The PDK used here is IHP SG13G2 with a modified .lib file: the timing, capacitance and power values were changed, while the .lef, .gds and wire RC files are unchanged. All results below are for the modified .lib, and differ from what the original PDK gives.

**config.mk**
```make
export PLATFORM = ihp-sg13g2
export DESIGN_NAME = elevator_scan_controller_flat
export DESIGN_NICKNAME = d
export VERILOG_FILES = /design/src/rtl/elevator_scan_controller_pkg.sv /design/src/rtl/elevator_scan_controller_if.sv /design/src/rtl/elevator_scan_controller_req_bank.sv /design/src/rtl/elevator_scan_controller.sv /design/src/flat_wrapper.sv
export SDC_FILE = /design/constraint.sdc
export NUM_CORES = 1
export LEC_CHECK = 0
export BUFFER_PORTS_ARGS = -buffer_cell sg13g2_buf_4
export CAP_MARGIN = 0
export CORE_MARGIN = 20
export CORE_UTILIZATION = 64
export CTS_BUF_LIST = sg13g2_buf_8
export CTS_CLUSTER_SIZE = 4
export DETAILED_ROUTE_END_ITERATION = 7
export LIB_FILES = /design/modified/sg13g2_stdcell_typ_1p20V_25C.lib
export PLACE_DENSITY = 0.95
export SYNTH_ARGS = -nofsm -noshare
export SYNTH_HDL_FRONTEND = slang
export SYNTH_HIERARCHICAL = 1
export SYNTH_SLANG_ARGS = --single-unit
```
**constraint.sdc**
```tcl
create_clock -name clk -period 3.97 [get_ports clk]
set_input_delay 0.397 -clock clk [delete_from_list [all_inputs] [get_ports clk]]
set_output_delay 0.397 -clock clk [all_outputs]
set_load 0.05 [all_outputs]
```
**src/rtl/elevator_scan_controller_pkg.sv**
```systemverilog
// Shared definitions for the elevator SCAN controller.
//   DIR_* : direction encodings driven on dir
//   state_t : car FSM states
//   scan_span() : reduces a pending-request vector to above/below flags
package elevator_pkg;

  localparam logic [1:0] DIR_STOP = 2'b00;
  localparam logic [1:0] DIR_UP   = 2'b01;
  localparam logic [1:0] DIR_DOWN = 2'b10;

  // Upper bound on the floor count accepted by scan_span().
  localparam int unsigned MAX_FLOORS = 64;

  typedef enum logic [1:0] {
    ST_FLOOR,
    ST_OPEN,
    ST_HALF
  } state_t;

  typedef struct packed {
    logic above;
    logic below;
  } span_t;

  function automatic span_t scan_span(input logic [MAX_FLOORS-1:0] req,
                                      input logic [31:0] pos);
    span_t s;
    s = '0;
    for (int unsigned i = 0; i < MAX_FLOORS; i++) begin
      if (req[i] && (i > pos)) s.above = 1'b1;
      if (req[i] && (i < pos)) s.below = 1'b1;
    end
    return s;
  endfunction

endpackage

```
**src/rtl/elevator_scan_controller_if.sv**
```systemverilog
// Button/actuator bundle for the elevator SCAN controller.
//   master : button source (debouncers), observes car outputs
//   slave  : the controller, drives pos/half/open/dir/pending
interface elevator_scan_controller_if #(
  parameter int NUM_FLOORS = 4,
  parameter int FW         = $clog2(NUM_FLOORS)
);
  logic [NUM_FLOORS-1:0] button_up;
  logic [NUM_FLOORS-1:0] button_down;
  logic [NUM_FLOORS-1:0] button_in;
  logic [FW-1:0]         pos;
  logic                  half;
  logic                  open;
  logic [1:0]            dir;
  logic [NUM_FLOORS-1:0] pending;

  modport master (
    output button_up, button_down, button_in,
    input  pos, half, open, dir, pending
  );

  modport slave (
    input  button_up, button_down, button_in,
    output pos, half, open, dir, pending
  );
endinterface

```
**src/rtl/elevator_scan_controller_req_bank.sv**
```systemverilog
// Latched hall/cabin call memory.
//   button_*  : single-cycle call pulses
//   supp_*    : per-floor suppress (press absorbed by an open door)
//   clr_*     : per-floor clear on door opening
//   req_*     : latched request vectors
// Top hall-up and bottom hall-down calls are ignored.
module elevator_req_bank #(
  parameter int NUM_FLOORS = 4
) (
  input  logic                  clk,
  input  logic                  reset_n,
  input  logic [NUM_FLOORS-1:0] button_up,
  input  logic [NUM_FLOORS-1:0] button_down,
  input  logic [NUM_FLOORS-1:0] button_in,
  input  logic [NUM_FLOORS-1:0] supp_up,
  input  logic [NUM_FLOORS-1:0] supp_down,
  input  logic [NUM_FLOORS-1:0] supp_in,
  input  logic [NUM_FLOORS-1:0] clr_up,
  input  logic [NUM_FLOORS-1:0] clr_down,
  input  logic [NUM_FLOORS-1:0] clr_in,
  output logic [NUM_FLOORS-1:0] req_up,
  output logic [NUM_FLOORS-1:0] req_down,
  output logic [NUM_FLOORS-1:0] req_in
);
  logic [NUM_FLOORS-1:0] up_mask;
  logic [NUM_FLOORS-1:0] down_mask;

  assign up_mask   = {1'b0, {(NUM_FLOORS-1){1'b1}}};
  assign down_mask = {{(NUM_FLOORS-1){1'b1}}, 1'b0};

  // Clear wins over a same-edge press: the opening door serves it.
  always_ff @(posedge clk or negedge reset_n) begin
    if (!reset_n) begin
      req_up   <= '0;
      req_down <= '0;
      req_in   <= '0;
    end else begin
      req_up   <= (req_up   | (button_up   & up_mask   & ~supp_up))   & ~clr_up;
      req_down <= (req_down | (button_down & down_mask & ~supp_down)) & ~clr_down;
      req_in   <= (req_in   | (button_in   & ~supp_in))               & ~clr_in;
    end
  end
endmodule

```
**src/rtl/elevator_scan_controller.sv**
```systemverilog
// N-floor elevator car controller with SCAN scheduling and door timer.
//   clk, reset_n : clock, async active-low reset
//   bus (slave)  : buttons in; pos/half/open/dir/pending out
module elevator_scan_controller
  import elevator_pkg::*;
#(
  parameter int NUM_FLOORS  = 4,
  parameter int DOOR_CYCLES = 3,
  parameter int FW          = $clog2(NUM_FLOORS)
) (
  input  logic                      clk,
  input  logic                      reset_n,
  elevator_scan_controller_if.slave bus
);
  localparam int TW = (DOOR_CYCLES > 1) ? $clog2(DOOR_CYCLES) : 1;
  localparam logic [TW-1:0] RELOAD = TW'(DOOR_CYCLES - 1);

  state_t                state, nxt_state;
  logic [FW-1:0]         pos;
  logic                  half, open;
  logic [1:0]            dir, nxt_dir;
  logic [TW-1:0]         timer;
  logic [NUM_FLOORS-1:0] req_up, req_down, req_in, pend;
  logic [NUM_FLOORS-1:0] supp_up, supp_down, supp_in;
  logic [NUM_FLOORS-1:0] clr_up, clr_down, clr_in;
  logic [NUM_FLOORS-1:0] hall_up, hall_down;
  logic                  here_up, here_dn, reload;
  span_t                 span;

  elevator_req_bank #(.NUM_FLOORS(NUM_FLOORS)) u_req_bank (
    .clk        (clk),
    .reset_n    (reset_n),
    .button_up  (bus.button_up),
    .button_down(bus.button_down),
    .button_in  (bus.button_in),
    .supp_up    (supp_up),
    .supp_down  (supp_down),
    .supp_in    (supp_in),
    .clr_up     (clr_up),
    .clr_down   (clr_down),
    .clr_in     (clr_in),
    .req_up     (req_up),
    .req_down   (req_down),
    .req_in     (req_in)
  );

  assign pend      = req_up | req_down | req_in;
  assign span      = scan_span(MAX_FLOORS'(pend), 32'(pos));
  assign here_up   = req_in[pos] | req_up[pos];
  assign here_dn   = req_in[pos] | req_down[pos];
  assign hall_up   = bus.button_up   & {1'b0, {(NUM_FLOORS-1){1'b1}}};
  assign hall_down = bus.button_down & {{(NUM_FLOORS-1){1'b1}}, 1'b0};

  always_comb begin
    nxt_state = state;
    nxt_dir   = dir;
    supp_up   = '0;
    supp_down = '0;
    supp_in   = '0;
    clr_up    = '0;
    clr_down  = '0;
    clr_in    = '0;
    reload    = 1'b0;
    unique case (state)
      ST_FLOOR: begin
        case (dir)
          DIR_UP: begin
            if (here_up)             nxt_state = ST_OPEN;
            else if (span.above)     nxt_state = ST_HALF;
            else if (req_down[pos]) begin
              nxt_state = ST_OPEN;
              nxt_dir   = DIR_DOWN;
            end else if (span.below) begin
              nxt_state = ST_HALF;
              nxt_dir   = DIR_DOWN;
            end else                 nxt_dir   = DIR_STOP;
          end
          DIR_DOWN: begin
            if (here_dn)             nxt_state = ST_OPEN;
            else if (span.below)     nxt_state = ST_HALF;
            else if (req_up[pos]) begin
              nxt_state = ST_OPEN;
              nxt_dir   = DIR_UP;
            end else if (span.above) begin
              nxt_state = ST_HALF;
              nxt_dir   = DIR_UP;
            end else                 nxt_dir   = DIR_STOP;
          end
          default: begin
            if (pend[pos])           nxt_state = ST_OPEN;
            else if (span.above) begin
              nxt_state = ST_HALF;
              nxt_dir   = DIR_UP;
            end else if (span.below) begin
              nxt_state = ST_HALF;
              nxt_dir   = DIR_DOWN;
            end
          end
        endcase
      end
      ST_OPEN: begin
        // Presses the open door already serves are absorbed and extend dwell.
        supp_in[pos] = 1'b1;
        if (dir != DIR_DOWN) supp_up[pos]   = 1'b1;
        if (dir != DIR_UP)   supp_down[pos] = 1'b1;
        reload = |((bus.button_in & supp_in) | (hall_up & supp_up) |
                   (hall_down & supp_down));
        if (!reload && (timer == '0)) nxt_state = ST_FLOOR;
      end
      default: nxt_state = ST_FLOOR;
    endcase
    if ((state == ST_FLOOR) && (nxt_state == ST_OPEN)) begin
      clr_in[pos] = 1'b1;
      if (nxt_dir != DIR_DOWN) clr_up[pos]   = 1'b1;
      if (nxt_dir != DIR_UP)   clr_down[pos] = 1'b1;
    end
  end

  always_ff @(posedge clk or negedge reset_n) begin
    if (!reset_n) begin
      state <= ST_FLOOR;
      pos   <= '0;
      half  <= 1'b0;
      open  <= 1'b0;
      dir   <= DIR_STOP;
      timer <= '0;
    end else begin
      state <= nxt_state;
      dir   <= nxt_dir;
      if ((state == ST_FLOOR) && (nxt_state == ST_OPEN)) begin
        open  <= 1'b1;
        timer <= RELOAD;
      end
      if ((state == ST_FLOOR) && (nxt_state == ST_HALF)) half <= 1'b1;
      if (state == ST_OPEN) begin
        if (reload)              timer <= RELOAD;
        else if (timer == '0)    open  <= 1'b0;
        else                     timer <= timer - 1'b1;
      end
      if (state == ST_HALF) begin
        half <= 1'b0;
        pos  <= (dir == DIR_UP) ? pos + 1'b1 : pos - 1'b1;
      end
    end
  end

  assign bus.pos     = pos;
  assign bus.half    = half;
  assign bus.open    = open;
  assign bus.dir     = dir;
  assign bus.pending = pend;
endmodule
```
**src/flat_wrapper.sv**
```systemverilog
// flat-port wrapper written by rule: the top's interface ports become plain ports
module elevator_scan_controller_flat import elevator_pkg::*;
#(
  parameter int NUM_FLOORS  = 4,
  parameter int DOOR_CYCLES = 3,
  parameter int FW          = $clog2(NUM_FLOORS)
)
  (clk, reset_n, bus_button_up, bus_button_down, bus_button_in, bus_pos, bus_half, bus_open, bus_dir, bus_pending);
  elevator_scan_controller_if #(.NUM_FLOORS(NUM_FLOORS), .FW(FW)) bus_i ();
  input  logic clk;
  input  logic reset_n;
  input wire logic [$bits(bus_i.button_up)-1:0] bus_button_up;
  input wire logic [$bits(bus_i.button_down)-1:0] bus_button_down;
  input wire logic [$bits(bus_i.button_in)-1:0] bus_button_in;
  output wire logic [$bits(bus_i.pos)-1:0] bus_pos;
  output wire logic [$bits(bus_i.half)-1:0] bus_half;
  output wire logic [$bits(bus_i.open)-1:0] bus_open;
  output wire logic [$bits(bus_i.dir)-1:0] bus_dir;
  output wire logic [$bits(bus_i.pending)-1:0] bus_pending;
  assign bus_i.button_up = bus_button_up;
  assign bus_i.button_down = bus_button_down;
  assign bus_i.button_in = bus_button_in;
  assign bus_pos = bus_i.pos;
  assign bus_half = bus_i.half;
  assign bus_open = bus_i.open;
  assign bus_dir = bus_i.dir;
  assign bus_pending = bus_i.pending;
  elevator_scan_controller #(.NUM_FLOORS(NUM_FLOORS), .DOOR_CYCLES(DOOR_CYCLES), .FW(FW)) u_core (.clk(clk), .reset_n(reset_n), .bus(bus_i));
endmodule
```
**ihp-sg13g2_excerpts/config.mk**
```make
# Some lines of ihp-sg13g2/config.mk
# A value set with ?= is a default, which the design's own settings replace.
export DONT_USE_CELLS += \
sg13g2_lgcp_1 \
sg13g2_sighold \
sg13g2_slgcp_1 \
sg13g2_dfrbp_2
export IO_PLACER_V ?= Metal2
export IO_PLACER_H ?= Metal3
export CORE_MARGIN ?= 17.5
export PLACE_DENSITY ?= 0.65
export MIN_ROUTING_LAYER    ?= Metal2
export MAX_ROUTING_LAYER    ?= Metal5
```
**ihp-sg13g2_excerpts/tech.lef**
```lef
# Some lines of ihp-sg13g2/lef/sg13g2_tech.lef
LAYER Metal1
  TYPE ROUTING ;
  DIRECTION HORIZONTAL ;
  PITCH 0.42 ;
  WIDTH 0.16 ;
END Metal1
LAYER Metal2
  TYPE ROUTING ;
  DIRECTION VERTICAL ;
  PITCH 0.48 ;
  WIDTH 0.20 ;
END Metal2
LAYER Metal3
  TYPE ROUTING ;
  DIRECTION HORIZONTAL ;
  PITCH 0.42 ;
  WIDTH 0.20 ;
END Metal3
LAYER Metal4
  TYPE ROUTING ;
  DIRECTION VERTICAL ;
  PITCH 0.48 ;
  WIDTH 0.20 ;
END Metal4
LAYER Metal5
  TYPE ROUTING ;
  DIRECTION HORIZONTAL ;
  PITCH 0.42 ;
  WIDTH 0.20 ;
END Metal5
# Some lines of ihp-sg13g2/lef/sg13g2_stdcell.lef
SITE CoreSite
  CLASS CORE ;
  SIZE 0.48 BY 3.78 ;
END CoreSite
```
**ihp-sg13g2_excerpts/setRC.tcl**
```tcl
# Some lines of ihp-sg13g2/setRC.tcl
# kohm/um and pF/um, for estimates until the routed wires are extracted.
set_layer_rc -layer Metal2 -resistance 2.53519E-03 -capacitance 1.69121E-04
set_layer_rc -layer Metal3 -resistance 1.54329E-03 -capacitance 1.82832E-04
set_layer_rc -layer Metal4 -resistance 6.31424E-04 -capacitance 1.66454E-04
set_layer_rc -layer Metal5 -resistance 6.84051E-04 -capacitance 8.57431E-05
set_wire_rc -signal -resistance 2.07259E-03 -capacitance 1.73072E-04
set_wire_rc -clock -resistance 2.48603E-03 -capacitance 1.44812E-04
```
**ihp-sg13g2_excerpts/modified/cells.lib**
```liberty
/* modified .lib (not the original values) */
/* Excerpt of the modified library that the flow read. It holds, for a selection of cell families,
   the type with the most total area after synthesis of the first run. Some cells of the worst setup
   path after layout of the first run are included. Some of that path's arcs have their delay table,
   with only the index points near the path's slews and loads. Of an arc's conditions, only those
   that set its delay on the path are kept. The other tables are samples, cut to their first index
   points. Other cells, attributes and tables are omitted. */
/* /design/modified/sg13g2_stdcell_typ_1p20V_25C.lib (modified) */
library (sg13g2_stdcell_typ_1p20V_25C) {
  delay_model : table_lookup;
  capacitive_load_unit (1,pf);
  leakage_power_unit : "1pW";
  time_unit : "1ns";
  voltage_unit : "1V";
  input_threshold_pct_fall : 50;
  input_threshold_pct_rise : 50;
  nom_voltage : 1.2;
  output_threshold_pct_fall : 50;
  output_threshold_pct_rise : 50;
  slew_lower_threshold_pct_fall : 20;
  slew_lower_threshold_pct_rise : 20;
  slew_upper_threshold_pct_fall : 80;
  slew_upper_threshold_pct_rise : 80;
  power_lut_template (POWER_7x7ds1) {
    variable_1 : input_transition_time;
    variable_2 : total_output_net_capacitance;
  }
  lu_table_template (TIMING_DELAY_7x7ds1) {
    variable_1 : input_net_transition;
    variable_2 : total_output_net_capacitance;
  }
  power_lut_template (passive_POWER_7x1ds1) {
    variable_1 : input_transition_time;
  }
  cell (sg13g2_a21oi_1) {
    area : 9.072;
    cell_leakage_power : 48.0803;
    pin (Y) {
      direction : "output";
      function : "!((A1*A2)+B1)";
      timing () {
        related_pin : "B1";
        timing_sense : negative_unate;
        timing_type : combinational;
        when : "(A1 * !A2)";
        cell_rise (TIMING_DELAY_7x7ds1) {
          index_1 ("0.174, 0.3294");
          index_2 ("0.001, 0.0234");
          values ( \
            "0.0678084, 0.189977", \
            "0.0850396, 0.236185" \
          );
        }
      }
      internal_power () {
        related_pin : "B1";
        rise_power (POWER_7x7ds1) {
          index_1 ("0.0186, 0.0966, 0.174");
          index_2 ("0.001, 0.0234, 0.039");
          values ( \
            "0.00154335, 0.00185128, 0.00182287", \
            "0.00150244, 0.00168001, 0.00171306", \
            "0.00160842, 0.00162732, 0.00166827" \
          );
        }
      }
    }
    pin (A1) {
      direction : "input";
      capacitance : 0.00331531;
    }
    pin (A2) {
      direction : "input";
      capacitance : 0.00335444;
    }
    pin (B1) {
      direction : "input";
      capacitance : 0.00316612;
    }
  }
  cell (sg13g2_and2_1) {
    area : 9.072;
    cell_leakage_power : 100.455;
    pin (X) {
      direction : "output";
      function : "(A*B)";
      timing () {
        related_pin : "B";
        timing_sense : positive_unate;
        timing_type : combinational;
        cell_fall (TIMING_DELAY_7x7ds1) {
          index_1 ("0.0186, 0.0966, 0.174, 0.3294");
          index_2 ("0.001, 0.0234");
          values ( \
            "0.0608304, 0.116785", \
            "0.0963922, 0.153467", \
            "0.119653, 0.178062", \
            "0.15267, 0.214522" \
          );
        }
      }
    }
    pin (A) {
      direction : "input";
      capacitance : 0.00300022;
    }
    pin (B) {
      direction : "input";
      capacitance : 0.00299262;
    }
  }
  cell (sg13g2_buf_1) {
    area : 7.2576;
    pin (X) {
      direction : "output";
      function : "A";
      timing () {
        related_pin : "A";
        timing_sense : positive_unate;
        timing_type : combinational;
        cell_fall (TIMING_DELAY_7x7ds1) {
          index_1 ("0.0186, 0.0966");
          index_2 ("0.0234, 0.039, 0.0648, 0.108");
          values ( \
            "0.0755237, 0.0999418, 0.140118, 0.207302", \
            "0.0994952, 0.123959, 0.164167, 0.23136" \
          );
        }
      }
    }
    pin (A) {
      direction : "input";
      capacitance : 0.00251236;
    }
  }
  cell (sg13g2_buf_8) {
    area : 23.5872;
    cell_leakage_power : 270.149;
    pin (X) {
      direction : "output";
      function : "A";
    }
    pin (A) {
      direction : "input";
      capacitance : 0.00950802;
    }
  }
  cell (sg13g2_dfrbpq_1) {
    area : 48.9888;
    cell_leakage_power : 209.312;
    pin (Q) {
      direction : "output";
      function : "IQ";
      timing () {
        related_pin : "CLK";
        timing_sense : non_unate;
        timing_type : rising_edge;
        cell_fall (TIMING_DELAY_7x7ds1) {
          index_1 ("0.0186, 0.0966");
          index_2 ("0.001, 0.0234, 0.039");
          values ( \
            "0.121885, 0.165203, 0.192547", \
            "0.151596, 0.195014, 0.222466" \
          );
        }
      }
    }
    pin (CLK) {
      direction : "input";
      capacitance : 0.00332362;
      internal_power () {
        rise_power (passive_POWER_7x1ds1) {
          index_1 ("0.0186, 0.0966");
          values ( \
            "0.0055234, 0.00533025" \
          );
        }
      }
    }
    pin (D) {
      direction : "input";
      capacitance : 0.00170354;
    }
    pin (RESET_B) {
      direction : "input";
      capacitance : 0.00610399;
    }
    ff (IQ,IQN) {
      clear : "RESET_B'";
      clocked_on : "CLK";
      next_state : "D";
    }
  }
  cell (sg13g2_inv_1) {
    area : 5.4432;
    cell_leakage_power : 36.5419;
    pin (Y) {
      direction : "output";
      function : "!(A)";
      timing () {
        related_pin : "A";
        timing_sense : negative_unate;
        timing_type : combinational;
        cell_rise (TIMING_DELAY_7x7ds1) {
          index_1 ("0.0186, 0.0966");
          index_2 ("0.001, 0.0234");
          values ( \
            "0.0203591, 0.0840479", \
            "0.0394351, 0.126105" \
          );
        }
      }
    }
    pin (A) {
      direction : "input";
      capacitance : 0.0025807;
    }
  }
  cell (sg13g2_mux4_1) {
    area : 38.1024;
    cell_leakage_power : 218.538;
    pin (X) {
      direction : "output";
      function : "(A0*(!S0*!S1))+(A1*(S0*!S1))+(A2*(!S0*S1))+(A3*(S0*S1))";
      timing () {
        related_pin : "A0";
        timing_sense : positive_unate;
        timing_type : combinational;
        cell_rise (TIMING_DELAY_7x7ds1) {
          index_1 ("0.0186, 0.0966");
          index_2 ("0.001, 0.0234");
          values ( \
            "0.0879955, 0.138992", \
            "0.109085, 0.160168" \
          );
        }
      }
      internal_power () {
        related_pin : "S1";
        rise_power (POWER_7x7ds1) {
          index_1 ("0.0186, 0.0966, 0.174");
          index_2 ("0.001, 0.0234, 0.039");
          values ( \
            "0.00513116, 0.00533761, 0.00536915", \
            "0.00533361, 0.00558367, 0.00560009", \
            "0.00552126, 0.00571038, 0.00576006" \
          );
        }
      }
    }
    pin (A0) {
      direction : "input";
      capacitance : 0.00353365;
    }
    pin (A1) {
      direction : "input";
      capacitance : 0.00350487;
    }
    pin (A2) {
      direction : "input";
      capacitance : 0.00353193;
    }
    pin (A3) {
      direction : "input";
      capacitance : 0.00361037;
    }
    pin (S0) {
      direction : "input";
      capacitance : 0.010476;
    }
    pin (S1) {
      direction : "input";
      capacitance : 0.00637292;
    }
  }
  cell (sg13g2_nand2b_1) {
    area : 9.072;
    cell_leakage_power : 52.7334;
    pin (Y) {
      direction : "output";
      function : "!(!A_N*B)";
    }
    pin (A_N) {
      direction : "input";
      capacitance : 0.00192827;
    }
    pin (B) {
      direction : "input";
      capacitance : 0.00260182;
    }
  }
  cell (sg13g2_nand3_1) {
    area : 9.072;
    pin (Y) {
      direction : "output";
      function : "!(A*B*C)";
      timing () {
        related_pin : "C";
        timing_sense : negative_unate;
        timing_type : combinational;
        cell_fall (TIMING_DELAY_7x7ds1) {
          index_1 ("0.174, 0.3294, 0.6408");
          index_2 ("0.001, 0.0234");
          values ( \
            "0.111876, 0.280205", \
            "0.138039, 0.33088", \
            "0.172176, 0.414814" \
          );
        }
      }
    }
    pin (A) {
      direction : "input";
      capacitance : 0.0024766;
    }
    pin (B) {
      direction : "input";
      capacitance : 0.00258816;
    }
    pin (C) {
      direction : "input";
      capacitance : 0.00256209;
    }
  }
  cell (sg13g2_nor2_1) {
    area : 7.2576;
    cell_leakage_power : 60.5342;
    pin (Y) {
      direction : "output";
      function : "!(A+B)";
    }
    pin (A) {
      direction : "input";
      capacitance : 0.00386166;
    }
    pin (B) {
      direction : "input";
      capacitance : 0.00370721;
    }
  }
  cell (sg13g2_nor2b_1) {
    area : 9.072;
    pin (Y) {
      direction : "output";
      function : "!(A+!B_N)";
      timing () {
        related_pin : "A";
        timing_sense : negative_unate;
        timing_type : combinational;
        cell_fall (TIMING_DELAY_7x7ds1) {
          index_1 ("0.0186, 0.0966");
          index_2 ("0.001, 0.0234");
          values ( \
            "0.0260192, 0.0877179", \
            "0.0512642, 0.142548" \
          );
        }
      }
    }
    pin (A) {
      direction : "input";
      capacitance : 0.00371282;
    }
    pin (B_N) {
      direction : "input";
      capacitance : 0.00287773;
    }
  }
  cell (sg13g2_o21ai_1) {
    area : 9.072;
    cell_leakage_power : 83.5824;
    pin (Y) {
      direction : "output";
      function : "!((A1+A2)*B1)";
      timing () {
        related_pin : "A1";
        timing_sense : negative_unate;
        timing_type : combinational;
        cell_rise (TIMING_DELAY_7x7ds1) {
          index_1 ("0.0186, 0.0966, 0.174");
          index_2 ("0.001, 0.0234");
          values ( \
            "0.0608258, 0.203501", \
            "0.086767, 0.232989", \
            "0.103634, 0.258226" \
          );
        }
      }
    }
    pin (A1) {
      direction : "input";
      capacitance : 0.00418072;
    }
    pin (A2) {
      direction : "input";
      capacitance : 0.00414234;
    }
    pin (B1) {
      direction : "input";
      capacitance : 0.00397994;
    }
  }
  cell (sg13g2_or4_1) {
    area : 14.5152;
    cell_leakage_power : 71.9832;
    pin (X) {
      direction : "output";
      function : "(A+B+C+D)";
      timing () {
        related_pin : "A";
        timing_sense : positive_unate;
        timing_type : combinational;
        cell_rise (TIMING_DELAY_7x7ds1) {
          index_1 ("0.0186, 0.0966");
          index_2 ("0.001, 0.0234, 0.039");
          values ( \
            "0.066199, 0.134447, 0.177748", \
            "0.108417, 0.176516, 0.219832" \
          );
        }
      }
    }
    pin (A) {
      direction : "input";
      capacitance : 0.00279488;
    }
    pin (B) {
      direction : "input";
      capacitance : 0.00269692;
    }
    pin (C) {
      direction : "input";
      capacitance : 0.00266154;
    }
    pin (D) {
      direction : "input";
      capacitance : 0.00257287;
    }
  }
  cell (sg13g2_xnor2_1) {
    area : 14.5152;
    cell_leakage_power : 120.756;
    pin (Y) {
      direction : "output";
      function : "!(A^B)";
      timing () {
        related_pin : "A";
        timing_sense : non_unate;
        timing_type : combinational;
        cell_rise (TIMING_DELAY_7x7ds1) {
          index_1 ("0.0186, 0.0966, 0.174");
          index_2 ("0.001, 0.0234, 0.039");
          values ( \
            "0.0478686, 0.164045, 0.243185", \
            "0.0721053, 0.192353, 0.271814", \
            "0.0871615, 0.216803, 0.29695" \
          );
        }
      }
    }
    pin (A) {
      direction : "input";
      capacitance : 0.00494718;
    }
    pin (B) {
      direction : "input";
      capacitance : 0.00447771;
    }
  }
}
```
Results with the modified .lib:
After elaboration in Yosys (flattened, before gate mapping)
Index checks and enable logic that the tools add are counted.

Magnitude comparators: 8. Add/subtract/negate cells: 3. Bitwise operators: 24. Muxes and demuxes: 66. Equality and inequality tests: 10. Reductions and logical operators: 15.

Operators by type and width (count): $mux W2 (27); $mux W4 (12); $and A4 B4 Y4 (7); $or A4 B4 Y4 (7); $not A4 Y4 (6); $mux W1 (19); $pmux W2 S2 (3); $logic_and A1 B1 Y1 (10); $and A3 B4 Y4 (2); $bmux W1 S2 (4); $eq A2 B1 Y1 const B (3); $eq A2 B2 Y1 const B (3); $gt A2 B2 Y1 const A (2); $logic_not A2 Y1 (2); $lt A1 B2 Y1 const A (2); $ne A2 B1 Y1 const B (2); $ne A2 B2 Y1 const B (2); $reduce_or A4 Y1 (1); $sub A2 B1 Y2 const B (2); $lt A2 B3 Y1 const B (1); $add A2 B1 Y2 const B (1); $demux W1 S2 (1); $ge A2 B1 Y1 const B (1); $gt A1 B2 Y1 const A (1); 4 further kinds (5).

Word-level logic and storage cells: 135. Output and inout port bits: 10. Bits in registers: 22.

Logic depth before layout (Yosys ltp)
Gate-level depths: netlist of the first run.

Depth after elaboration: 20. Depth in mapped cells: 9. Depth with buffers taken out: 8.

Cells and area by module
The synthesis of the first run kept the hierarchy.

By module, submodules not included: elevator_scan_controller (seq. area each 489.9 sq um, instances 1, area an instance 2131.6 sq um, cells an instance 165); elevator_req_bank (seq. area each 587.9 sq um, instances 1, area an instance 841.9 sq um, cells an instance 44).

Least setup slack after synthesis of the first run
No wires, ideal clock.

Kind: register to register. Start: reg u_core.pos[1], in the netlist u_core/bus.pos[1]. End: reg u_core.u_req_bank.req_up[3]. Clock period less this slack: 1.388 ns. Arrival time: 1.289 ns. Cell stages (with the launch flop): 10. Setup slack: 2.582 ns. Cells stage by stage: dfrbpq_1 > buf_4 > buf_8 > buf_1 > a21oi_1 > nor4_1 > a21oi_1 > nor3_1 > a21oi_1 > nor2b_1.

Word-level cells in the longest chain between the ends: 19. Elaborated cells on any way between the ends: 82. Classes of those cells: 8 x order compare; 2 x eq/ne; 49 x mux; 12 x bitwise; 11 x reduce/logical.

Ends and longest elaborated chain: from (decl) (RTL line elevator_scan_controller.sv:19) `logic [FW-1:0] pos;`; from (signal assigned) (RTL line elevator_scan_controller.sv:142) `pos <= (dir == DIR_UP) ? pos + 1'b1 : pos - 1'b1;`; $lt A2 B3 Y1 (implied by the code) / $ge A2 B1 Y1 (equally long branches); $logic_and A1 B1 Y1 (implied by the code); $mux W1 (implied by the code); $demux W1 S2; $mux W4 (RTL line elevator_scan_controller.sv:104) `if (dir != DIR_DOWN) supp_up[pos] = 1'b1;`; $mux W4 (RTL line elevator_scan_controller.sv:64) `unique case (state)`; $and A3 B4 Y4 (RTL line elevator_scan_controller.sv:106) `reload = |((bus.button_in & supp_in) | (hall_up & supp_up) |`; $or A4 B4 Y4 (2 in a row) (RTL line elevator_scan_controller.sv:106); [3 not listed]; $mux W2 (RTL line elevator_scan_controller.sv:108) `if (!reload && (timer == '0)) nxt_state = ST_FLOOR;`; $pmux W2 S2 (RTL line elevator_scan_controller.sv:64); $eq A2 B1 Y1 (RTL line elevator_scan_controller.sv:112) `if ((state == ST_FLOOR) && (nxt_state == ST_OPEN)) begin`; $logic_and A1 B1 Y1 (RTL line elevator_scan_controller.sv:112); $mux W4 (*) (RTL line elevator_scan_controller.sv:112); named net u_core.clr_up[3] (RTL line elevator_scan_controller.sv:25) `logic [NUM_FLOORS-1:0] clr_up, clr_down, clr_in;`; $not A4 Y4 (*) (RTL line elevator_scan_controller_req_bank.sv:38) `req_up <= (req_up | (button_up & up_mask & ~supp_up)) & ~clr_up;`; $and A4 B4 Y4 (*) (RTL line elevator_scan_controller_req_bank.sv:38); to (signal assigned) (RTL line elevator_scan_controller_req_bank.sv:38); to (decl) (RTL line elevator_scan_controller_req_bank.sv:21) `output logic [NUM_FLOORS-1:0] req_up,`.

Mark *: on every way through the listed nets, which the timed path passes. The rest lies on a longest branch. The select of a mux whose other input is x is not followed. A chain may end at the register's enable or synchronous reset.

Worst setup path in the final report of the first run
Start: reg u_core.pos[0], in the netlist u_core/bus.pos[0]. End: reg u_core.u_req_bank.req_up[3].

Same word-level chain as after synthesis.

The excerpt's cells in the synthesized netlist of the first run
Cells by type: dfrbpq_1 (count 22, area 1077.8 sq um); a21oi_1 (count 24, area 217.7 sq um); mux4_1 (count 5, area 190.5 sq um); nand2b_1 (count 17, area 154.2 sq um); nor2_1 (count 18, area 130.6 sq um); nand3_1 (count 13, area 117.9 sq um); inv_1 (count 21, area 114.3 sq um); o21ai_1 (count 9, area 81.6 sq um); nor2b_1 (count 8, area 72.6 sq um); and2_1 (count 6, area 54.4 sq um); buf_8 (count 2, area 47.2 sq um); xnor2_1 (count 2, area 29.0 sq um); buf_1 (count 3, area 21.8 sq um); or4_1 (count 1, area 14.5 sq um); types not in the excerpt (18) (count 58, area 649.2 sq um); all cells (count 209, area 2973.5 sq um).

Cell delays on the worst setup path of the routed design of the first run
Extracted parasitics: loads include the wires, and delays are computed at the effective capacitance, not at the whole load.

Kind: register to register. Clock arrival at the launching flip-flop: 0.0985 ns.

Arcs: dfrbpq_1 (timing arc CLK -> Q, edge in and out rise -> fall, wire delay to the input 0.0000 ns, input transition 0.0193 ns, load 0.0212 pF, cell delay 0.1608 ns, arrival at the output 0.2594 ns); buf_1 (timing arc A -> X, edge in and out fall -> fall, wire delay to the input 0.0003 ns, input transition 0.0574 ns, load 0.0342 pF, cell delay 0.1040 ns, arrival at the output 0.3637 ns); buf_1 (timing arc A -> X, edge in and out fall -> fall, wire delay to the input 0.0006 ns, input transition 0.0780 ns, load 0.0311 pF, cell delay 0.1056 ns, arrival at the output 0.4698 ns); buf_1 (timing arc A -> X, edge in and out fall -> fall, wire delay to the input 0.0003 ns, input transition 0.0716 ns, load 0.0437 pF, cell delay 0.1229 ns, arrival at the output 0.5930 ns); and2_1 (timing arc B -> X, edge in and out fall -> fall, wire delay to the input 0.0003 ns, input transition 0.0982 ns, load 0.0148 pF, cell delay 0.1319 ns, arrival at the output 0.7252 ns); a22oi_1 (timing arc B1 -> Y, edge in and out fall -> rise, wire delay to the input 0.0002 ns, input transition 0.0559 ns, load 0.0143 pF, cell delay 0.1168 ns, arrival at the output 0.8422 ns); nand3_1 (timing arc A -> Y, edge in and out rise -> fall, wire delay to the input 0.0001 ns, input transition 0.1190 ns, load 0.0045 pF, cell delay 0.1101 ns, arrival at the output 0.9524 ns); a221oi_1 (timing arc B1 -> Y, edge in and out fall -> rise, wire delay to the input 0.0000 ns, input transition 0.0862 ns, load 0.0408 pF, cell delay 0.3662 ns, arrival at the output 1.3187 ns); nand3_1 (timing arc C -> Y, edge in and out rise -> fall, wire delay to the input 0.0006 ns, input transition 0.4278 ns, load 0.0159 pF, cell delay 0.2877 ns, arrival at the output 1.6070 ns); a21oi_1 (timing arc B1 -> Y, edge in and out fall -> rise, wire delay to the input 0.0001 ns, input transition 0.2114 ns, load 0.0063 pF, cell delay 0.1022 ns, arrival at the output 1.7094 ns); nor2b_1 (timing arc A -> Y, edge in and out rise -> fall, wire delay to the input 0.0001 ns, input transition 0.0807 ns, load 0.0021 pF, cell delay 0.0502 ns, arrival at the output 1.7597 ns).

Arrival time: 1.7597 ns. Required time: 3.9754 ns. Setup slack: 2.2157 ns.

Results with the modified .lib:
==> results of run 1 <==
-- placed cells by master, fill, tap and decap left out, drive strengths merged --
cell	n
buf	39
inv	27
a21oi	24
dfrbpq	22
nor2	20
nand2b	17
nand3	13
nand2	10
nor3	10
a22oi	9
o21ai	9
nor2b	7
and2	6
mux4	5
a21o	4
nand4	3
mux2	3
a221oi	2
nor4	2
nand3b	2
xnor2	2
or4	1
and3	1
or2	1
or3	1
xor2	1
-- worst max-delay path: cells and delay by family (launching register included) --
kind | cells | cell delay (ns)
compound gates | 3 | 0.59
simple gates | 4 | 0.58
flops | 1 | 0.16
buf+inv | 3 | 0.33
-- cell type report --
| cell class | instances | area [sq um] |
|---|---|---|
| multi-input cells | 153 | 1630 |
| inverters | 25 | 151 |
| clock buffers | 5 | 118 |
| flip-flops and latches | 22 | 1080 |
| repair buffers | 34 | 399 |
| fillers | 180 | 963 |
| clock inverters | 2 | 10.9 |
-- per-layer routing --
| metal | share of wire [%] | wire length, um | vias to the layer above | GRT usage [%] |
|---|---|---|---|---|
| Metal1 | - | - | 810 | - |
| Metal2 | 46 | 2850 | 739 | 19.3 |
| Metal3 | 45 | 2780 | 96 | 12.0 |
| Metal4 | 8.3 | 509 | 0 | 0.687 |
| Metal5 | 0 | 0 | - | 0 |
-- flip-flops by register name, summed over array words and instances (netlist names) --
| register | count |
|---|---|
| u_core/u_req_bank/req_up | 4 |
| u_core/bus.dir | 2 |
| u_core/u_req_bank/req_down | 4 |
| u_core/state | 2 |
| u_core/bus.half | 1 |
| u_core/bus.pos | 2 |
| u_core/timer | 2 |
| u_core/u_req_bank/req_in | 4 |
| u_core/bus.open | 1 |
-- power by group --
part	switching (mW)	internal, mW
clock	0.0627	0.0799
combinational	0.334	0.162
sequential	0.0521	0.192
-- worst max path at each step --
stage / to / cells after the start
floorplan: u_core/u_req_bank/req_up[3] / 9
global placement: u_core/u_req_bank/req_up[3] / 10
detailed placement: u_core/u_req_bank/req_up[3] / 10
CTS: u_core/u_req_bank/req_up[3] / 10
global route: u_core/u_req_bank/req_down[0] / 10
finish: u_core/u_req_bank/req_up[3] / 10
-- per-stage QoR --
stage	setup WS [ns]	cell area (sq um)	cells	power (mW)	hold WS [ns]
floorplan	2.58	2960	207	0.599	0.235
global placement	2.28	3260	234	0.710	0.237
detailed placement	2.27	3260	234	0.727	0.249
CTS	2.26	3390	241	0.874	0.254
global route	2.13	3390	241	0.942	0.263
finish	2.22	3390	241	0.883	0.255
==> results by group, run 1 <==
Worst setup path
  – Setup crit start kind: flop
  – Most used cell, CP: buf_1
  – CP endpoint kind: flop
  – Crit path kind: flop to flop
  – Worst r2r src: u_core/bus.pos[0]
  – Slowest stage delay, CP: 0.37 ns
  – Crit path max fanout: 7
  – Cell Chain, Critical Path: buf_1, buf_1, buf_1, and2_1, a22oi_1, nand3_1, a221oi_1, nand3_1, a21oi_1, nor2b_1
  – Crit path max-delay cell type: a221oi_1
  – Worst reg-to-reg path cell count: 10
  – Worst EP arrival: roughly 1.8 ns
  – WP data required: around 4.0 ns
  – FF-to-FF setup slack: 2.22 ns
  – Crit path launch: u_core/bus.pos[0]
  – R2R Path End: u_core/u_req_bank/req_up[3]

Placed design
  – Number of port buffers: 21
  – Placer congestion estimate: 0.531
  – Detailed placer's ending HPWL: 4840 um

STA
  – Slew @ Worst Pin: 0.458 ns
  – Minimum clock period: 1.75 ns
  – Max transition margin: ~80%
  – RSZ-0062 raised after global routing: no
  – Final Skew: 0.00123 ns
  – Max Clock Freq: 570 MHz
  – Final hold violations: 0
  – Fin crit share: between 40% and 50%
  – Final Max Tran Viols: 0
  – Max-fanout violation count: 0
  – Final setup viols: 0
  – Setup_tns: 0 ns

Logic synthesis
  – Post-Syn Area: 0.00296 sq mm
  – Synth Area per Inst: between 10 and 15 sq um
  – Synth Net Count: 221
  – Syn Inst Count: 207
  – Yosys warnings: 5

Die
  – Die Ht: ~110 um
  – TAP cells: 0
  – Rows: 17
  – Starting Density: about two thirds
  – Die ar.: 0.0117 sq mm
  – Core ar.: 0.00435 sq mm
  – # IOs: 24
  – Die W: approximately 110 um

Pwr
  – Pwr dens: 261 mW/mm^2
  – Peak supply drop: 0.00201 V
  – Leak Pwr: approximately 41 nW

Hold path
  – Worst hold path class: flop to flop
  – Hold_sp: u_core/bus.pos[0]
  – Worst Hold End: u_core/bus.pos[0]
  – Worst Hold Depth: 1

Clock tree
  – Worst-Skew Late Latency: 0.10 ns
  – Clk Tree Root Cell: buf_8
  – Total clock sinks: 22
  – Post_cts resized: 0
  – Hold Buf Count CTS: 0
  – Num CTS Buffers: 5
  – CTS tree: built
  – Maximum clock path buffer count: 2
  – H-tree levels: 2
  – Reg clk slew, reported paths: 0.02 ns
  – Postcts setup bufs: 0

Detailed routing
  – Vias per cell: 6.83
  – First DRT Iteration DRCs: slightly below 200
  – Antenna viol nets, final: 0
  – Routed length per instance: roughly 26 um
  – DRC: 0
  – Via Count: roughly 1600
  – Total wire length: slightly above 6000 um
  – DR pass1 iterations: 4

GRT
  – Vias in the first global route: 1587
  – First-pass GRT wire length: 9700 um
  – GRT Overall Usage: 7.75%
  – Largest net degree at the start of global routing: 9
  – Initial antenna violation count: 0
  – Gr ovfl total: 0

Outcome
  – Outcome: finished, final reports clean

Layout
  – Util after Layout: 77.8%
  – Diodes inserted: 0
  – Share of cells above drive strength 1: between 10% and 20%
  – Area delta synth->final: 14.5%
  – Nets: 255

Run
  – Max_cap viols: 0
Power figures use the tool's default switching activity.
==> run 2: changes to the inputs <==
--- a/config.mk
+++ b/config.mk
@@ -8,12 +8,12 @@
 export BUFFER_PORTS_ARGS = -buffer_cell sg13g2_buf_4
 export CAP_MARGIN = 0
 export CORE_MARGIN = 20
-export CORE_UTILIZATION = 64
+export CORE_UTILIZATION = 60
 export CTS_BUF_LIST = sg13g2_buf_8
 export CTS_CLUSTER_SIZE = 4
 export DETAILED_ROUTE_END_ITERATION = 7
 export LIB_FILES = /design/modified/sg13g2_stdcell_typ_1p20V_25C.lib
-export PLACE_DENSITY = 0.95
+export PLACE_DENSITY = 0.94
 export SYNTH_ARGS = -nofsm -noshare
 export SYNTH_HDL_FRONTEND = slang
 export SYNTH_HIERARCHICAL = 1
==> constraint.sdc (replaced) <==
create_clock -name clk -period 1.8 [get_ports clk]
set_input_delay 0.18 -clock clk [delete_from_list [all_inputs] [get_ports clk]]
set_output_delay 0.18 -clock clk [all_outputs]
set_load 0.05 [all_outputs]
Results with the modified .lib:
==> results by group, run 2 (synthesis gave the netlist of run 1 again) <==
STA
  – Max-fanout violation count: 0
  – Final hold violations: 0
  – Final Max Tran Viols: 0
  – Fin Hold WS: ~0.22 ns
  – Setup_tns: 0 ns
  – Max Clock Freq: roughly 660 MHz
  – Fin crit share: 84.0%
  – Minimum clock period: between 1.5 and 2 ns
  – Slew @ Worst Pin: slightly below 0.3 ns
  – RSZ-0062 raised after global routing: no
  – Max transition margin: 88.2%
  – Final Skew: 0.00171 ns
  – Final setup viols: 0

Placed design
  – Placer congestion estimate: 0.531
  – Number of port buffers: 21
  – Detailed placer's ending HPWL: ~4800 um

GRT
  – Initial antenna violation count: 0
  – Gr ovfl total: 0
  – Metal2 Use GR: 18.0%
  – Vias in the first global route: roughly 1600
  – GRT Metal3 Usage: 11.1%
  – GRT Max-Usage Layer: Metal2
  – GRT Overall Usage: slightly above 7%
  – Global routing Metal4 resource utilization: 0.275%
  – Largest net degree at the start of global routing: 9
  – First-pass GRT wire length: 9800 um

Worst setup path
  – Setup crit start kind: flop
  – Worst EP arrival: ~1.5 ns
  – Worst reg-to-reg path cell count: 9
  – Crit path kind: flop to flop
  – Crit path max fanout: 5
  – Worst r2r src: u_core/u_req_bank/req_up[3]
  – FF-to-FF setup slack: 0.29 ns
  – CP endpoint kind: flop
  – WP data required: 1.80 ns
  – R2R Path End: u_core/u_req_bank/req_up[1]

Layout
  – Biggest registers after layout: u_core/u_req_bank/req_down: 4 flops, u_core/u_req_bank/req_in: 4 flops, u_core/u_req_bank/req_up: 4 flops
  – Diodes inserted: 0
  – Commonest cells after routing, fill and taps aside: a21oi_1, inv_1, dfrbpq_1, buf_4, buf_1
  – Nets: 261
  – Share of cells above drive strength 1: 14.6%
  – Area delta synth->final: 16.0%
  – Most common cell after layout, fill and taps aside: a21oi_1
  – Layout fillers: approximately 200

Pwr
  – Leak Pwr: 41.4 nW
  – NetSw: 0.979 mW
  – Peak supply drop: 0.00412 V
  – Clock Power Share: 16.1%
  – Pwr dens: approximately 570 mW/mm^2
  – Internal Dissipation: 0.964 mW
  – Seq pwr share: between 20% and 30%
  – Sw Ratio: 50.4%
  – Logic pwr share: 56.8%

Outcome
  – Outcome: finished, final reports clean

Clock tree
  – Postcts setup bufs: 0
  – Maximum clock path buffer count: 2
  – CTS tree: built
  – H-tree levels: 2
  – Worst-Skew Late Latency: 0.10 ns
  – Clk Tree Root Cell: buf_8
  – Reg clk slew, reported paths: 0.02 ns
  – Total clock sinks: 22
  – Num CTS Buffers: 5
  – Post_cts resized: 0
  – Hold Buf Count CTS: 0

Detailed routing
  – Routed length per instance: 24.6 um
  – DR pass1 iterations: 4
  – First DRT Iteration DRCs: a little under 200
  – Total wire length: between 6000 and 7000 um
  – DRC: 0
  – Via Count: 1653
  – Antenna viol nets, final: 0
  – Vias per cell: between 6 and 7

Die
  – Core ar.: between 0.004 and 0.005 sq mm
  – Die W: 110 um
  – Die Ht: around 110 um
  – Starting Density: 66.1%
  – # IOs: 24
  – Rows: 17
  – TAP cells: 0
  – Die ar.: 0.0121 sq mm

Hold path
  – Worst hold path class: input pin to asynchronous set/reset pin

Run
  – Max_cap viols: 0
run 2: final cells by class:
| cell class | count | area (sq um) | area share [%] |
|---|---|---|---|
| clock buffers | 5 | 118 | 3.44 |
| multi-input cells | 153 | 1630 | 47.5 |
| inverters | 25 | 151 | 4.39 |
| clock inverters | 2 | 10.9 | 0.317 |
| flip-flops and latches | 22 | 1080 | 31.4 |
| repair buffers | 40 | 443 | 12.9 |
run 2: power groups by stage:
stage / clock [mW] / sequential, mW / combinational, mW
finish: 0.313 / 0.527 / 1.10
CTS: 0.317 / 0.526 / 1.09
global route: 0.334 / 0.543 / 1.20
global placement: 0 / 0.522 / 1.05
floorplan: 0 / 0.596 / 0.725
detailed placement: 0 / 0.528 / 1.08
run 2: stage by stage:
step | total power [mW] | setup slack [ns] | util [%] | instances | cell area (sq um)
floorplan | 1.32 | 0.412 | - | 207 | 2960
global placement | 1.58 | 0.398 | 73.8 | 240 | 3300
detailed placement | 1.60 | 0.369 | 73.8 | 240 | 3300
CTS | 1.93 | 0.332 | 76.7 | 247 | 3430
global route | 2.07 | 0.146 | 76.7 | 247 | 3430
finish | 1.94 | 0.288 | 76.7 | 247 | 3430
run 2: critical path, stage by stage (launching register included):
cell	delay, ns
dfrbpq_1	0.16
nor3_2	0.28
buf_1	0.11
nand3_1	0.11
nand4_1	0.10
nand3_1	0.19
nor3_1	0.24
buf_1	0.11
a21oi_1	0.05
a21oi_1	0.06
run 2: how the worst max path moves through the flow:
stage                                            from                       endpoint  depth (start not counted)
final                     u_core/u_req_bank/req_up[3]    u_core/u_req_bank/req_up[1]                          9
after detailed placement  u_core/u_req_bank/req_up[0]    u_core/u_req_bank/req_up[3]                          9
after floorplan                     u_core/bus.pos[1]    u_core/u_req_bank/req_up[3]                          9
after global routing      u_core/u_req_bank/req_up[0]  u_core/u_req_bank/req_down[3]                          9
after CTS                 u_core/u_req_bank/req_up[3]    u_core/u_req_bank/req_up[1]                          9
after global placement    u_core/u_req_bank/req_up[0]    u_core/u_req_bank/req_up[3]                          9
run 2: metal layers:
metal   up-vias  routed length (um)
Metal5        -                  26
Metal4        2                 504
Metal3       96                2720
Metal2      739                2830
Metal1      816                   -
==> run 3: changes to the inputs <==
--- a/config.mk
+++ b/config.mk
@@ -8,12 +8,12 @@
 export BUFFER_PORTS_ARGS = -buffer_cell sg13g2_buf_4
 export CAP_MARGIN = 0
 export CORE_MARGIN = 20
-export CORE_UTILIZATION = 60
+export CORE_UTILIZATION = 54
 export CTS_BUF_LIST = sg13g2_buf_8
 export CTS_CLUSTER_SIZE = 4
 export DETAILED_ROUTE_END_ITERATION = 7
 export LIB_FILES = /design/modified/sg13g2_stdcell_typ_1p20V_25C.lib
-export PLACE_DENSITY = 0.94
+export PLACE_DENSITY = 0.9
 export SYNTH_ARGS = -nofsm -noshare
 export SYNTH_HDL_FRONTEND = slang
 export SYNTH_HIERARCHICAL = 1
==> constraint.sdc (replaced) <==
create_clock -name clk -period 1.3 [get_ports clk]
set_input_delay 0.13 -clock clk [delete_from_list [all_inputs] [get_ports clk]]
set_output_delay 0.13 -clock clk [all_outputs]
set_load 0.05 [all_outputs]
Results with the modified .lib:
==> results by group, run 3 (synthesis gave the netlist of run 1 again) <==
Clock tree
  – Worst-Skew Late Latency: 0.10 ns
  – CTS tree: built
  – Clk Tree Root Cell: buf_8
  – Total clock sinks: 22
  – Reg clk slew, reported paths: 0.02 ns
  – H-tree levels: 2
  – Maximum clock path buffer count: 2
  – Num CTS Buffers: 5

STA
  – Final Max Tran Viols: 0
  – RSZ-0062 raised after global routing: yes
  – Final Skew: approximately 0.0017 ns
  – Max-fanout violation count: 0
  – Minimum clock period: 1.27 ns
  – Slew @ Worst Pin: between 0.2 and 0.25 ns
  – Post-route setup slack: 0.0270 ns
  – Max transition margin: 91.4%
  – Final setup viols: 0
  – Max Clock Freq: between 700 and 800 MHz
  – Final hold violations: 0
  – Fin crit share: 97.9%

Placed design
  – Placer congestion estimate: 0.549
  – Worst slack at placement: -0.0241 ns
  – Number of port buffers: 21
  – Detailed placer's ending HPWL: 5300 um
  – Placed cell area: 0.00345 sq mm

Detailed routing
  – DRC: 0
  – First DRT Iteration DRCs: roughly 140
  – DR pass1 iterations: 4
  – Total wire length: 6760 um
  – Antenna viol nets, final: 0
  – Vias per cell: 6.32
  – Routed length per instance: 23.7 um
  – Via Count: 1800

Layout
  – Util after Layout: 76.3%
  – Area delta synth->final: 29.0%
  – Share of cells above drive strength 1: ~23%
  – Commonest cells after routing, fill and taps aside: buf_1, inv_1, buf_4, a21oi_1, nor2_1
  – Layout fillers: about 220
  – Most common cell after layout, fill and taps aside: buf_1
  – Nets: 298
  – Biggest registers after layout: u_core/u_req_bank/req_down: 4 flops, u_core/u_req_bank/req_in: 4 flops, u_core/u_req_bank/req_up: 4 flops
  – Diodes inserted: 0
  – Post-route cell area: 0.00381 sq mm

GRT
  – Vias in the first global route: 1731
  – GRT Overall Usage: 7.41%
  – Largest net degree at the start of global routing: 9
  – Gr ovfl total: 0
  – First-pass GRT wire length: 10600 um
  – Initial antenna violation count: 0

Hold path
  – Worst hold path class: input pin to flop

Worst setup path
  – Setup crit start kind: flop
  – Slowest stage delay, CP: 0.17 ns
  – Crit path kind: flop to flop
  – Cell Chain, Critical Path: nor3_2, buf_4, inv_4, a22oi_1, nand3_1, a221oi_1, buf_2, buf_1, nand3_1, buf_2, a21oi_1, a21oi_1
  – CP endpoint kind: flop
  – Worst path top cell family by delay: buffers and inverters
  – Worst EP arrival: about 1.3 ns
  – WP data required: 1.31 ns
  – Crit path max fanout: 7
  – Critical path buffers and inverters: 5
  – FF-to-FF setup slack: 0.03 ns
  – Crit path max-delay cell type: dfrbpq_1

Pwr
  – Pwr dens: ~780 mW/mm^2
  – Peak supply drop: between 0.01 and 0.015 V
  – Leak Pwr: between 40 and 50 nW

Die
  – Core ar.: 0.00500 sq mm
  – Rows: 18
  – Die Ht: approximately 110 um
  – # IOs: 24
  – Die W: 114 um
  – Die ar.: around 0.013 sq mm
  – Starting Density: 59.2%
  – TAP cells: 0

Outcome
  – Outcome: finished, final reports clean

Run
  – Max_cap viols: 0
==> run 3: repair_timing <==
item,CTS,global route
setup buffers,1,21
hold endpoints to repair,0,0
hold buffers,0,0
endpoints found under the setup margin,6,16
gates resized for setup,3,15
pin swaps,2,10
==> run 3: through the flow <==
step	TNS (ns)	total power [mW]	cells	hold slack [ns]
2_1_floorplan	-0.110	1.84	207	0.207
3_3_place_gp	-0.0437	2.31	256	0.236
3_5_place_dp	-0.0485	2.37	256	0.245
4_1_cts	0	2.83	265	0.181
5_1_grt	-0.371	3.18	285	0.184
6_report	0	2.97	285	0.183
==> run 3: metal layers <==
| metal | up-vias | track usage, % | wire (um) |
|---|---|---|---|
| Metal1 | 894 | - | - |
| Metal2 | 809 | 17.6 | 3110 |
| Metal3 | 95 | 12.2 | 3140 |
| Metal4 | 2 | 0.641 | 496 |
| Metal5 | - | 0 | 7 |
==> run 3: worst paths after layout <==
check	cells after the start	startpoint	end
max	12	u_core/u_req_bank/req_in[3]	u_core/u_req_bank/req_down[1]
min	3	bus_button_in[2]	u_core/u_req_bank/req_in[2]
max reg2reg	12	u_core/u_req_bank/req_in[3]	u_core/u_req_bank/req_down[1]
min reg2reg	2	u_core/bus.half	u_core/bus.half
max in group asynchronous	2	reset_n	u_core/u_req_bank/req_down[0]
min in group asynchronous	1	reset_n	u_core/bus.dir[1]
==> run 3: worst min-delay path, delay by kind of cell <==
family                 cells  cell delay (ns)
buffers and inverters      1             0.04
and+or+nand+nor            1             0.04
AOI/OAI and AO/OA          1             0.04
==> run 3: power by group <==
part / internal, mW / switching (mW)
Sequential: 0.591 / 0.140
Combinational: 0.649 / 1.15
Clock: 0.245 / 0.196
Total: 1.49 / 1.48
==> run 3: cell type report <==
cell class	count	area [sq um]	area share, %
multi-input cells	153	1680	44.1
flip-flops and latches	22	1090	28.5
repair buffers	77	749	19.6
inverters	25	160	4.19
clock buffers	5	118	3.09
clock inverters	3	16.3	0.428
